==> src/rtl/data_in_w_to_n.sv <==
// Splits IN_W-bit words into OUT_W-bit groups, one group per request edge,
// with a single holding buffer behind the active word for back-to-back words.
module data_in_w_to_n #(
    parameter  int IN_W      = 64,
    parameter  int OUT_W     = 8,
    parameter  int MSB_FIRST = 0,
    localparam int GROUPS    = IN_W / OUT_W,
    localparam int IDX_W     = $clog2(GROUPS)
) (
    input  logic               clk,
    input  logic               rst_n,
    input  logic [IN_W-1:0]    data_in,
    input  logic               data_in_valid,
    output logic               data_in_ready,
    input  logic               tx_req,
    input  logic               manual_start,
    input  logic               err_clr,
    output logic [OUT_W-1:0]   data_out,
    output logic               tx_enable,
    output logic [IDX_W-1:0]   group_idx,
    output logic               last_group,
    output logic               busy,
    output logic               underrun
);

    localparam logic [IDX_W-1:0] LAST_IDX = IDX_W'(GROUPS - 1);

    logic                           r_tx_req_d;
    logic                           r_manual_start_d;
    logic                           r_pend;
    logic [IN_W-1:0]                r_active;
    logic [IN_W-1:0]                r_hold;
    logic                           r_active_valid;
    logic                           r_hold_full;
    logic [OUT_W-1:0]               r_data_out;
    logic [IDX_W-1:0]               r_group_idx;
    logic                           r_tx_enable;
    logic                           r_underrun;

    logic                           w_edge;
    logic                           w_req;
    logic                           w_remaining;
    logic                           w_accept;
    logic                           w_advance;
    logic                           w_load;
    logic                           w_underrun_evt;
    logic [IDX_W-1:0]               w_next_idx;
    logic [IDX_W-1:0]               w_sel;
    logic [GROUPS-1:0][OUT_W-1:0]   w_active_groups;
    logic [OUT_W-1:0]               w_adv_group;
    logic [OUT_W-1:0]               w_hold_group0;

    logic                           w_pend_nxt;
    logic                           w_active_valid_nxt;
    logic                           w_hold_full_nxt;
    logic [OUT_W-1:0]               w_data_out_nxt;
    logic [IDX_W-1:0]               w_group_idx_nxt;
    logic                           w_underrun_nxt;

    // Simultaneous edges merge into one event; an edge landing on a tx_enable
    // cycle is parked in r_pend so pulses are never back to back.
    assign w_edge = (tx_req & ~r_tx_req_d) | (manual_start & ~r_manual_start_d);
    assign w_req  = (w_edge | r_pend) & ~r_tx_enable;

    assign w_remaining    = r_active_valid && (r_group_idx != LAST_IDX);
    assign w_accept       = data_in_valid && !r_hold_full;
    assign w_advance      = w_req && w_remaining;
    assign w_load         = w_req && !w_remaining && r_hold_full;
    assign w_underrun_evt = w_req && !w_remaining && !r_hold_full;

    assign w_next_idx      = r_group_idx + 1'b1;
    assign w_sel           = (MSB_FIRST != 0) ? (LAST_IDX - w_next_idx) : w_next_idx;
    assign w_active_groups = r_active;
    assign w_adv_group     = w_active_groups[w_sel];
    assign w_hold_group0   = (MSB_FIRST != 0) ? r_hold[IN_W-1 -: OUT_W] : r_hold[OUT_W-1:0];

    always_comb begin
        // NOTE: every output of this block gets a default first, so no path leaves a latch.
        w_pend_nxt         = (w_edge | r_pend) & r_tx_enable;
        w_active_valid_nxt = r_active_valid;
        w_hold_full_nxt    = r_hold_full;
        w_data_out_nxt     = r_data_out;
        w_group_idx_nxt    = r_group_idx;
        w_underrun_nxt     = r_underrun;

        if (w_advance) begin
            w_data_out_nxt  = w_adv_group;
            w_group_idx_nxt = w_next_idx;
        end else if (w_load) begin
            w_data_out_nxt     = w_hold_group0;
            w_group_idx_nxt    = '0;
            w_active_valid_nxt = 1'b1;
        end

        // Acceptance needs an empty buffer and a load needs a full one, so
        // they never coincide; a request this cycle only sees the old state.
        if (w_accept) begin
            w_hold_full_nxt = 1'b1;
        end else if (w_load) begin
            w_hold_full_nxt = 1'b0;
        end

        if (w_underrun_evt) begin
            w_underrun_nxt = 1'b1;
        end else if (err_clr) begin
            w_underrun_nxt = 1'b0;
        end
    end

    always_ff @(posedge clk or negedge rst_n) begin
        if (!rst_n) begin
            r_tx_req_d       <= 1'b0;
            r_manual_start_d <= 1'b0;
            r_pend           <= 1'b0;
            r_active_valid   <= 1'b0;
            r_hold_full      <= 1'b0;
            r_data_out       <= '0;
            r_group_idx      <= '0;
            r_tx_enable      <= 1'b0;
            r_underrun       <= 1'b0;
        end else begin
            // NOTE: state registers use non-blocking assignment so every flop samples pre-edge values.
            r_tx_req_d       <= tx_req;
            r_manual_start_d <= manual_start;
            r_pend           <= w_pend_nxt;
            r_active_valid   <= w_active_valid_nxt;
            r_hold_full      <= w_hold_full_nxt;
            r_data_out       <= w_data_out_nxt;
            r_group_idx      <= w_group_idx_nxt;
            r_tx_enable      <= w_advance | w_load;
            r_underrun       <= w_underrun_nxt;
        end
    end

    // NOTE: word payloads carry no reset; their valid/full flags gate every use.
    always_ff @(posedge clk) begin
        if (w_accept) begin
            r_hold <= data_in;
        end
        if (w_load) begin
            r_active <= r_hold;
        end
    end

    assign data_in_ready = ~r_hold_full;
    assign data_out      = r_data_out;
    assign tx_enable     = r_tx_enable;
    assign group_idx     = r_group_idx;
    assign last_group    = r_active_valid && (r_group_idx == LAST_IDX);
    assign busy          = w_remaining || r_hold_full;
    assign underrun      = r_underrun;

endmodule
==> config.mk <==
export PLATFORM = ihp-sg13g2
export DESIGN_NAME = data_in_w_to_n
export DESIGN_NICKNAME = d
export VERILOG_FILES = /design/src/rtl/data_in_w_to_n.sv
export SDC_FILE = /design/constraint.sdc
export NUM_CORES = 1
export LEC_CHECK = 0
export BUFFER_PORTS_ARGS = -buffer_cell sg13g2_buf_2
export CORE_MARGIN = 17
export CORE_UTILIZATION = 52
export CTS_CLUSTER_DIAMETER = 30
export CTS_CLUSTER_SIZE = 6
export DETAILED_ROUTE_END_ITERATION = 8
export GPL_ROUTABILITY_DRIVEN = 0
export PLACE_DENSITY = 0.74
export SLEW_MARGIN = 0
export SYNTH_ARGS = -nofsm -noshare
export SYNTH_HDL_FRONTEND = slang
export SYNTH_SLANG_ARGS = --single-unit
==> constraint.sdc <==
create_clock -name clk -period 1.6 [get_ports clk]
set_clock_uncertainty 0.15 [all_clocks]
set_input_delay 0.08 -clock clk [delete_from_list [all_inputs] [get_ports clk]]
set_output_delay 0.08 -clock clk [all_outputs]
set_load 0.03 [all_outputs]
==> reports/metrics.csv, run 1 <==
stage;metric;value;unit
worst_hold_path;min-delay-path-class;input port to register;
layout;diodes;0;
sta;fin_crit_sh;92.2;%
setup_path;cp.arrival;1.57;ns
cts;cts_tree;built;
synth;netlist.area_leader.share;63.2;%
placed_design;dp_cells;637;
sta;drv_fanout;1;
power_and_ir_drop;power_density;945;mW/mm2
outcome;violations;fanout limit;
detailed_routing;dr_wl_metal3;8.02;mm
placed_design;dpl_worst_slack;0.138;ns
setup_path;required;1.69;ns
layout;layout-drive-gt1-share;19.1;%
detailed_routing;detail_route.wl_per_cell;24.5;um
synth;postSynthCellCount;407;
setup_path;crit_path_end_kind;register;
global_routing;grt_pass1_wl;29.7;mm
sta;fin_hold_ws;0.0369;ns
global_routing;grt_pass1_vias;4392;
synth;synth_area_leaders;dfrbpq_1 63%, mux2_1 20%, mux4_1 4.7%;
floorplanning;rows;38;
global_routing;grt_max_degree;17;
synth;ys_top_cells_by_count;146 x dfrbpq_1, 126 x mux2_1, 22 x inv_1;
sta;max_freq;678;MHz
sta;finalSetupViolCount;0;
detailed_routing;wl_metal4;275;um
cts;htreeDepth;5;
cts;cts-resized-gates;0;
synth;synth_simple_gate_area_share;3.00;%
detailed_routing;drt-metal2-wl;10.5;mm
sta;setup_slack;0.125;ns
layout;syn_to_final_growth;37.5;%
detailed_routing;firstDrtPassIters;4;
synth;syn_area;0.0113;mm2
placed_design;post-dp-hpwl;13.7;mm
synth;synth_compound_area_share;3.05;%
sta;period_needed;1.48;ns
synth;synth_area_leader_cell;dfrbpq_1;
layout;nFillCells;807;
synth;synthFlopType;dfrbpq_1;
synth;ys_seq_area_share;63.2;%
floorplanning;die_w;182;um
floorplanning;num_io_pins;86;
floorplanning;dieArea;0.0329;mm2
setup_path;critical_path_class;register to register;
synth;syn_area_per_cell;27.8;um2
cts;cts_buffer_depth;3;
sta;drv_slew;0;
synth;yosys_register_bits;146;
setup_path;r2r_cells;6;
synth;synth_cell_types;25;
setup_path;start_kind;register;
cts;cts_buffers;49;
sta;tns;0;ns
detailed_routing;post-route-drc-count;0;
cts;cts_setup_buffers;0;
synth;synth_comb_area_leader;multiplexers;
detailed_routing;drt-initial-drc-count;157;
global_routing;antenna_found_initial;0;
power_and_ir_drop;finalPower;0.0147;W
floorplanning;tap-cell-count;0;
cts;insertion_delay;0.36;ns
worst_hold_path;min_path_cells;2;
cts;cts_root_buf;buf_8;
sta;rsz0062_at_grt;false;
synth;synthMostInstantiatedCell;dfrbpq_1;
cts;cts_num_sinks;146;
floorplanning;start_util;53.6;%
placed_design;io_buffers;85;
synth;synth.area.mux_share;24.9;%
sta;relSlewSlack;84.0;%
power_and_ir_drop;worst_ir_drop_vdd;18100;uV
detailed_routing;dr.max_layer_used;Metal4;
floorplanning;die_y;182;um
setup_path;path_max_fanout;8;
synth;ys_warn_count;1;
job;drv_cap;0;
detailed_routing;vias;3910;
sta;worst_pin_slew;0.401;ns
layout;nNetsFinal;827;
layout;fin_cells;769;
detailed_routing;wl;18.8;mm
detailed_routing;routed_via_density;5.08;
cts;path_clk_slew;0.02;ns
detailed_routing;ant_nets;0;
floorplanning;coreArea;0.0211;mm2
global_routing;grt_usage;7.94;%
sta;hold_violations;0;
power_and_ir_drop;power.leakage;490;nW
outcome;status;finished, violations left;
synth;synth_xor_area_share;0.128;%
global_routing;overflow;0;
-- timing repair --
action                                  CTS  global route
endpoints found under the hold margin    82             0
hold buffers                             69             0
endpoints found under the setup margin    0             0
-- logic make-up (layout without fill, tap and decap cells) --
| logic type | Yosys count | after routing |
|---|---|---|
| AO/OA/AOI/OAI | 32 | 32 |
| other | 1 | 128 |
| XOR/XNOR | 1 | 1 |
| buffers and inverters | 47 | 282 |
| flip-flops | 146 | 146 |
| AND/OR/NAND/NOR | 40 | 40 |
| multiplexers | 140 | 140 |
-- per-layer routing --
layer | GRT usage [%] | up-vias
Metal5 | 0 | -
Metal4 | 0.0545 | 0
Metal3 | 12.2 | 40
Metal2 | 20.5 | 1708
Metal1 | - | 2162
-- worst max-delay path, cell delays in order, from the launching register on --
cell and delay (ns):
dfrbpq_1 0.24, nand3_1 0.17, and2_1 0.13, nor3_2 0.14, buf_2 0.17, buf_2 0.17, mux2_1 0.18
-- path summary, 6_finish.rpt --
| kind | startpoint | to | slack (ns) |
|---|---|---|---|
| setup / recovery | group_idx[1] | r_active[61] | 0.12 |
| hold / removal | manual_start | r_manual_start_d | 0.04 |
| setup reg to reg | group_idx[1] | r_active[61] | 0.12 |
| hold reg to reg | data_out[1] | data_out[1] | 0.15 |
| max in group asynchronous | rst_n | data_out[3] | 0.76 |
| min in group asynchronous | rst_n | r_hold_full | 0.15 |
-- layout by cell type, fill, tap and decap left out --
master	Yosys	final
inv_1	22	36
nor4_1	1	1
tiehi	1	128
dfrbpq_1	146	146
nor2_1	9	9
nor2b_1	6	6
dlygate4sd3_1	0	69
nand2_1	11	11
and2_1	1	1
xnor2_1	1	1
a221oi_1	8	8
buf_16	7	16
buf_2	3	93
mux2_1	126	126
and3_1	1	1
a22oi_1	2	2
nand3_1	4	4
a21oi_1	3	3
o21ai_1	17	17
buf_4	2	4
nor3_2	1	1
mux4_1	14	14
buf_1	10	31
buf_8	3	33
a21o_1	2	2
nand2b_1	6	6
-- final cells by class --
class                           count  area [um2]  share of cell area [%]
Inverter                           22         120                   0.770
Timing Repair Buffer              197        2250                    14.5
Multi-Input combinational cell    213        3520                    22.6
Sequential cell                   146        7150                    46.0
Tie cell                          128         929                    5.97
Clock inverter                     14        76.2                   0.490
Clock buffer                       49        1500                    9.67
-- flip-flops by register name, indices dropped and copies added (netlist names) --
signal / count
data_out: 8
r_manual_start_d: 1
r_tx_req_d: 1
group_idx: 3
r_hold: 64
r_active_valid: 1
r_active: 64
underrun: 1
r_pend: 1
tx_enable: 1
r_hold_full: 1
-- stage by stage --
stage | cell area, um2 | utilization, %
2_1_floorplan | 12200 | -
3_3_place_gp | 12800 | 60.9
3_5_place_dp | 12800 | 60.9
4_1_cts | 15600 | 73.7
5_1_grt | 15600 | 73.7
6_report | 15600 | 73.7
-- power breakdown --
part	internal [W]	switching, W
Combinational	0.00160	0.000952
Clock	0.00299	0.00130
Sequential	0.00723	0.000630
Power figures use the tool's default switching activity.
==> inputs of run 2 (changes only) <==
- CORE_ASPECT_RATIO: unset -> 1.5
==> run 2 against run 1 <==
Against the previous run: the flow still finishes with violations (fanout limit); clock-buffer cell count did not move; global-route usage increased by 0.25 points; total power increased by 0.26%; sequential cell count unchanged; via count grew 1.9%; maximum frequency decreased by 3.9%; register-to-register slack lost 0.06 ns; critical endpoint is now r_active[37]; largest power group unchanged.
==> reports/metrics.csv, run 2 (synthesis gave the netlist of run 1 again) <==
stage;metric;value;unit
global_routing;grt_max_degree;17;
setup_path;cp_slowest_cell;dfrbpq_1;
layout;diodes;0;
placed_design;post-dp-hpwl;14.3;mm
sta;rsz0062_at_grt;false;
setup_path;cp.arrival;1.64;ns
layout;fin_util;73.5;%
floorplanning;num_io_pins;86;
floorplanning;dieArea;0.0332;mm2
global_routing;overflow;0;
setup_path;r2r_start;r_manual_start_d;
job;drv_cap;0;
setup_path;r2r_cells;9;
outcome;violations;fanout limit;
worst_hold_path;holdPathEnd;r_tx_req_d;
sta;fin_crit_sh;95.9;%
detailed_routing;detail_route.wl_per_cell;25.0;um
sta;worst_pin_slew;0.337;ns
sta;drv_slew;0;
power_and_ir_drop;power.internal;0.0118;W
cts;insertion_delay;0.38;ns
placed_design;dpl_worst_slack;-0.0330;ns
setup_path;path_buf_inv;4;
setup_path;path_delay_family;buffers and inverters;
sta;drv_fanout;1;
sta;max_freq;651;MHz
detailed_routing;firstDrtPassIters;4;
layout;nNetsFinal;833;
power_and_ir_drop;worst_ir_drop_vdd;14200;uV
layout;final_common_cell;dfrbpq_1;
detailed_routing;vias;3985;
sta;setup_slack;0.0648;ns
detailed_routing;drt-initial-drc-count;158;
worst_hold_path;min-delay-path-class;input port to register;
outcome;status;finished, violations left;
floorplanning;coreArea;0.0213;mm2
setup_path;crit_path_end_kind;register;
power_and_ir_drop;finalPower;0.0147;W
detailed_routing;ant_nets;0;
sta;tns;0;ns
power_and_ir_drop;p_seq_share;53.3;%
layout;most-common-layout-cells;146 x dfrbpq_1, 128 x tiehi, 126 x mux2_1;
sta;period_needed;1.54;ns
power_and_ir_drop;power.switching;0.00289;W
floorplanning;start_util;53.1;%
cts;cts_root_buf;buf_8;
cts;path_clk_slew;0.03;ns
setup_path;critical_path_class;register to register;
global_routing;grt_pass1_wl;30.3;mm
cts;cts_num_sinks;146;
floorplanning;rows;47;
sta;relSlewSlack;86.6;%
power_and_ir_drop;power.leakage;502;nW
floorplanning;die_y;215;um
cts;cts_tree;built;
setup_path;crit_path_max_incr_delay;0.16;ns
global_routing;grt_pass1_vias;4438;
sta;finalSetupViolCount;0;
setup_path;r2r-end;r_active[37];
layout;syn_to_final_growth;38.6;%
power_and_ir_drop;power_density;940;mW/mm2
detailed_routing;wl;19.4;mm
setup_path;path_max_fanout;8;
cts;cts_buffers;49;
power_and_ir_drop;p_sw_share;19.6;%
detailed_routing;routed_via_density;5.14;
placed_design;dpl-instance-area;0.0129;mm2
global_routing;antenna_found_initial;0;
setup_path;required;1.70;ns
placed_design;io_buffers;85;
layout;layout-drive-gt1-share;19.6;%
sta;hold_violations;0;
floorplanning;tap-cell-count;0;
setup_path;regToRegSetupSlack;0.06;ns
power_and_ir_drop;pwr-share-clk;29.0;%
cts;htreeDepth;5;
setup_path;start_kind;register;
worst_hold_path;min_path_cells;2;
setup_path;crit_chain;nand2b_1, nand3_1, nand2_1, nor3_2, buf_4, buf_8, buf_2, buf_1, mux2_1;
global_routing;grt_usage;8.19;%
worst_hold_path;hold_start;tx_req;
floorplanning;die_w;154;um
detailed_routing;post-route-drc-count;0;
layout;design_area;0.0157;mm2
power_and_ir_drop;power_frac_comb;17.7;%
cts;cts_buffer_depth;3;
run 2: cell type report:
class	instances	area, um2
Sequential cell	146	7150
Fill cell	802	5640
Multi-Input combinational cell	213	3520
Timing Repair Buffer	203	2380
Clock buffer	49	1500
Tie cell	128	929
Inverter	22	120
Clock inverter	14	76.2
run 2: per-stage QoR:
step / std cells / hold WS, ns
final: 775 / 0.0446
after global routing: 775 / 0.0398
after CTS: 774 / 0.0269
after detailed placement: 641 / 0.0356
after global placement: 640 / 0.0361
after floorplan: 534 / -0.0378
run 2: power by group through the flow:
stage / sequential (W) / clock, W / combinational (W)
global placement: 0.00787 / 0 / 0.00239
CTS: 0.00789 / 0.00429 / 0.00261
global route: 0.00801 / 0.00447 / 0.00281
detailed placement: 0.00791 / 0 / 0.00248
floorplan: 0.00774 / 0 / 0.00190
finish: 0.00785 / 0.00427 / 0.00261
run 2: repair_timing:
| item | 4_1_cts | 5_1_grt |
|---|---|---|
| hold endpoints to repair | 80 | 0 |
| setup endpoints to repair | 7 | 9 |
| pin swaps | 0 | 1 |
| setup buffers | 0 | 1 |
| resized for setup | 1 | 1 |
| hold buffers | 70 | 0 |
run 2: worst max path at each step:
stage / end / startpoint / depth (start not counted)
after CTS: r_active[53] / r_manual_start_d / 9
after floorplan: r_active[0] / group_idx[1] / 7
after detailed placement: r_active[37] / r_manual_start_d / 9
after global routing: r_active[59] / r_manual_start_d / 9
after global placement: r_active[11] / group_idx[2] / 6
final: r_active[37] / r_manual_start_d / 9
run 2: per-layer routing:
metal   wire length, um  share of wire (%)  up-vias  global-route usage, %
Metal4              461                2.4        0                      0
Metal5                0                  0        -                      0
Metal2            11300                 58     1752                   22.0
Metal3             7640                 39       59                   11.9
Metal1                -                  -     2174                      -
run 2: worst register-to-register path, stage by stage, from the launching register on:
cell      delay [ns]
dfrbpq_1        0.16
nand2b_1        0.10
nand3_1         0.10
nand2_1         0.13
nor3_2          0.14
buf_4           0.16
buf_8           0.08
buf_2           0.14
buf_1           0.10
mux2_1          0.15
==> inputs of run 3 (changes only) <==
- CORE_UTILIZATION: 52 -> 51
- PLACE_DENSITY: 0.74 -> 0.75
- clock period: 1.6 -> 1.3 ns (I/O delays scaled with it)
==> run 3 against run 2 <==
Against the previous run: the flow finishes with violations (hold timing, fanout limit, setup timing); final cell count is 4.5% higher; via count grew 8.3%; global-route usage rose by 0.15 points; sequential power increased by 24%; non-clock buffer count is 35 higher; register-to-register slack lost 0.20 ns; sequential cell count unchanged; critical endpoint is now r_active[56]; highest routed layer unchanged.
==> reports/metrics.csv, run 3 (synthesis gave the netlist of run 1 again) <==
stage;metric;value;unit
sta;worst_pin_slew;0.254;ns
outcome;status;finished, violations left;
sta;hold_violations;2;
sta;drv_fanout;1;
sta;setup_slack;-0.133;ns
floorplanning;start_util;52.7;%
placed_design;dpl-instance-area;0.0131;mm2
layout;final_common_cell;dfrbpq_1;
sta;finalSetupViolCount;72;
cts;cts_num_sinks;146;
detailed_routing;ant_nets;0;
sta;period_needed;1.43;ns
global_routing;antenna_found_initial;0;
layout;diodes;0;
layout;nNetsFinal;868;
floorplanning;rows;47;
cts;htreeDepth;5;
placed_design;post-dp-hpwl;14.1;mm
sta;max_freq;698;MHz
setup_path;start_kind;register;
cts;cts_buffers;49;
floorplanning;tap-cell-count;0;
detailed_routing;detail_route.wl_per_cell;27.2;um
outcome;violations;hold timing, fanout limit, setup timing;
cts;cts_buffer_depth;3;
cts;cts_hold_buf;72;
power_and_ir_drop;power_density;1130;mW/mm2
worst_hold_path;min-delay-path-class;input port to register;
layout;multiInputGateArea;0.00354;mm2
cts;insertion_delay;0.36;ns
layout;most-common-layout-cells;144 x dfrbpq_1, 128 x tiehi, 126 x mux2_1;
layout;nFillCells;728;
placed_design;io_buffers;85;
layout;seq_area;0.00716;mm2
layout;design_area;0.0165;mm2
setup_path;critical_path_class;register to register;
job;drv_cap;0;
sta;drv_slew;0;
global_routing;grt_pass1_wl;31.7;mm
cts;cts_root_buf;buf_8;
detailed_routing;vias;4317;
layout;syn_to_final_growth;46.1;%
setup_path;required;1.39;ns
detailed_routing;routed_via_density;5.33;
global_routing;grt_pass1_vias;4596;
placed_design;dpl_worst_slack;-0.229;ns
sta;rsz0062_at_grt;true;
power_and_ir_drop;power.leakage;489;nW
setup_path;path_max_fanout;7;
setup_path;cp.arrival;1.53;ns
cts;path_clk_slew;0.03;ns
floorplanning;die_w;156;um
sta;fin_crit_sh;110;%
detailed_routing;post-route-drc-count;0;
floorplanning;die_y;216;um
floorplanning;num_io_pins;86;
sta;fin_hold_ws;-0.348;ns
floorplanning;dieArea;0.0337;mm2
detailed_routing;wl;22.1;mm
global_routing;overflow;0;
detailed_routing;drt-initial-drc-count;211;
cts;cts_tree;built;
layout;layout-drive-gt1-share;22.8;%
power_and_ir_drop;worst_ir_drop_vdd;22600;uV
global_routing;grt_max_degree;17;
setup_path;crit_path_end_kind;register;
global_routing;grt_usage;8.34;%
detailed_routing;firstDrtPassIters;4;
floorplanning;coreArea;0.0215;mm2
sta;relSlewSlack;89.9;%
==> run 3: final timing paths <==
path / from / to / slack, ns / cells after the start
max reg2reg: r_tx_req_d / r_active[56] / -0.13 / 9
min reg2reg: data_out[4] / data_out[4] / 0.16 / 2
max: r_tx_req_d / r_active[56] / -0.13 / 9
max in group asynchronous: rst_n / data_out[4] / 0.52 / 3
min in group asynchronous: rst_n / data_out[2] / 0.16 / 2
min: manual_start / r_manual_start_d / -0.35 / 1
==> run 3: cell type report <==
class | count | area share [%]
clock buffers | 49 | 9.10
clock inverters | 14 | 0.461
inverters | 22 | 0.736
multi-input cells | 213 | 21.4
flip-flops and latches | 146 | 43.3
tie cells | 128 | 5.62
repair buffers | 238 | 19.4
==> run 3: report_power, final <==
part,internal (W),switching [W]
clock network,0.00367,0.00157
logic,0.00226,0.00140
registers,0.00891,0.000796
==> run 3: through the flow <==
step	std cells	setup TNS, ns	total power [W]	utilization [%]
CTS	796	-0.363	0.0184	74.6
finish	810	-6.33	0.0186	76.9
global route	810	-10.39	0.0193	76.9
detailed placement	648	-1.80	0.0129	60.9
floorplan	534	0	0.0119	-
global placement	647	0	0.0127	60.8
==> run 3: repair_timing <==
action | in CTS | in global routing
endpoints found under the hold margin | 72 | 2
gates resized for setup | 13 | 42
setup endpoints to repair | 16 | 78
pin swaps | 1 | 9
setup buffers | 13 | 32
==> run 3: worst max-delay path: stages, from the launching register on <==
cell and delay (ns):
dfrbpq_1 0.18, nand2b_1 0.09, nand3_1 0.08, nand2_2 0.07, buf_1 0.09, nor3_2 0.15
buf_2 0.16, buf_8 0.10, buf_8 0.09, mux2_1 0.16
==> run 3: routing by layer <==
metal | up-vias | track usage [%] | part of all wire (%) | routed length, um
Metal1 | 2257 | - | - | -
Metal2 | 1938 | 22.9 | 59 | 13100
Metal3 | 122 | 11.5 | 37 | 8060
Metal4 | 0 | 0.131 | 4.0 | 877
Metal5 | - | 0 | 0 | 0
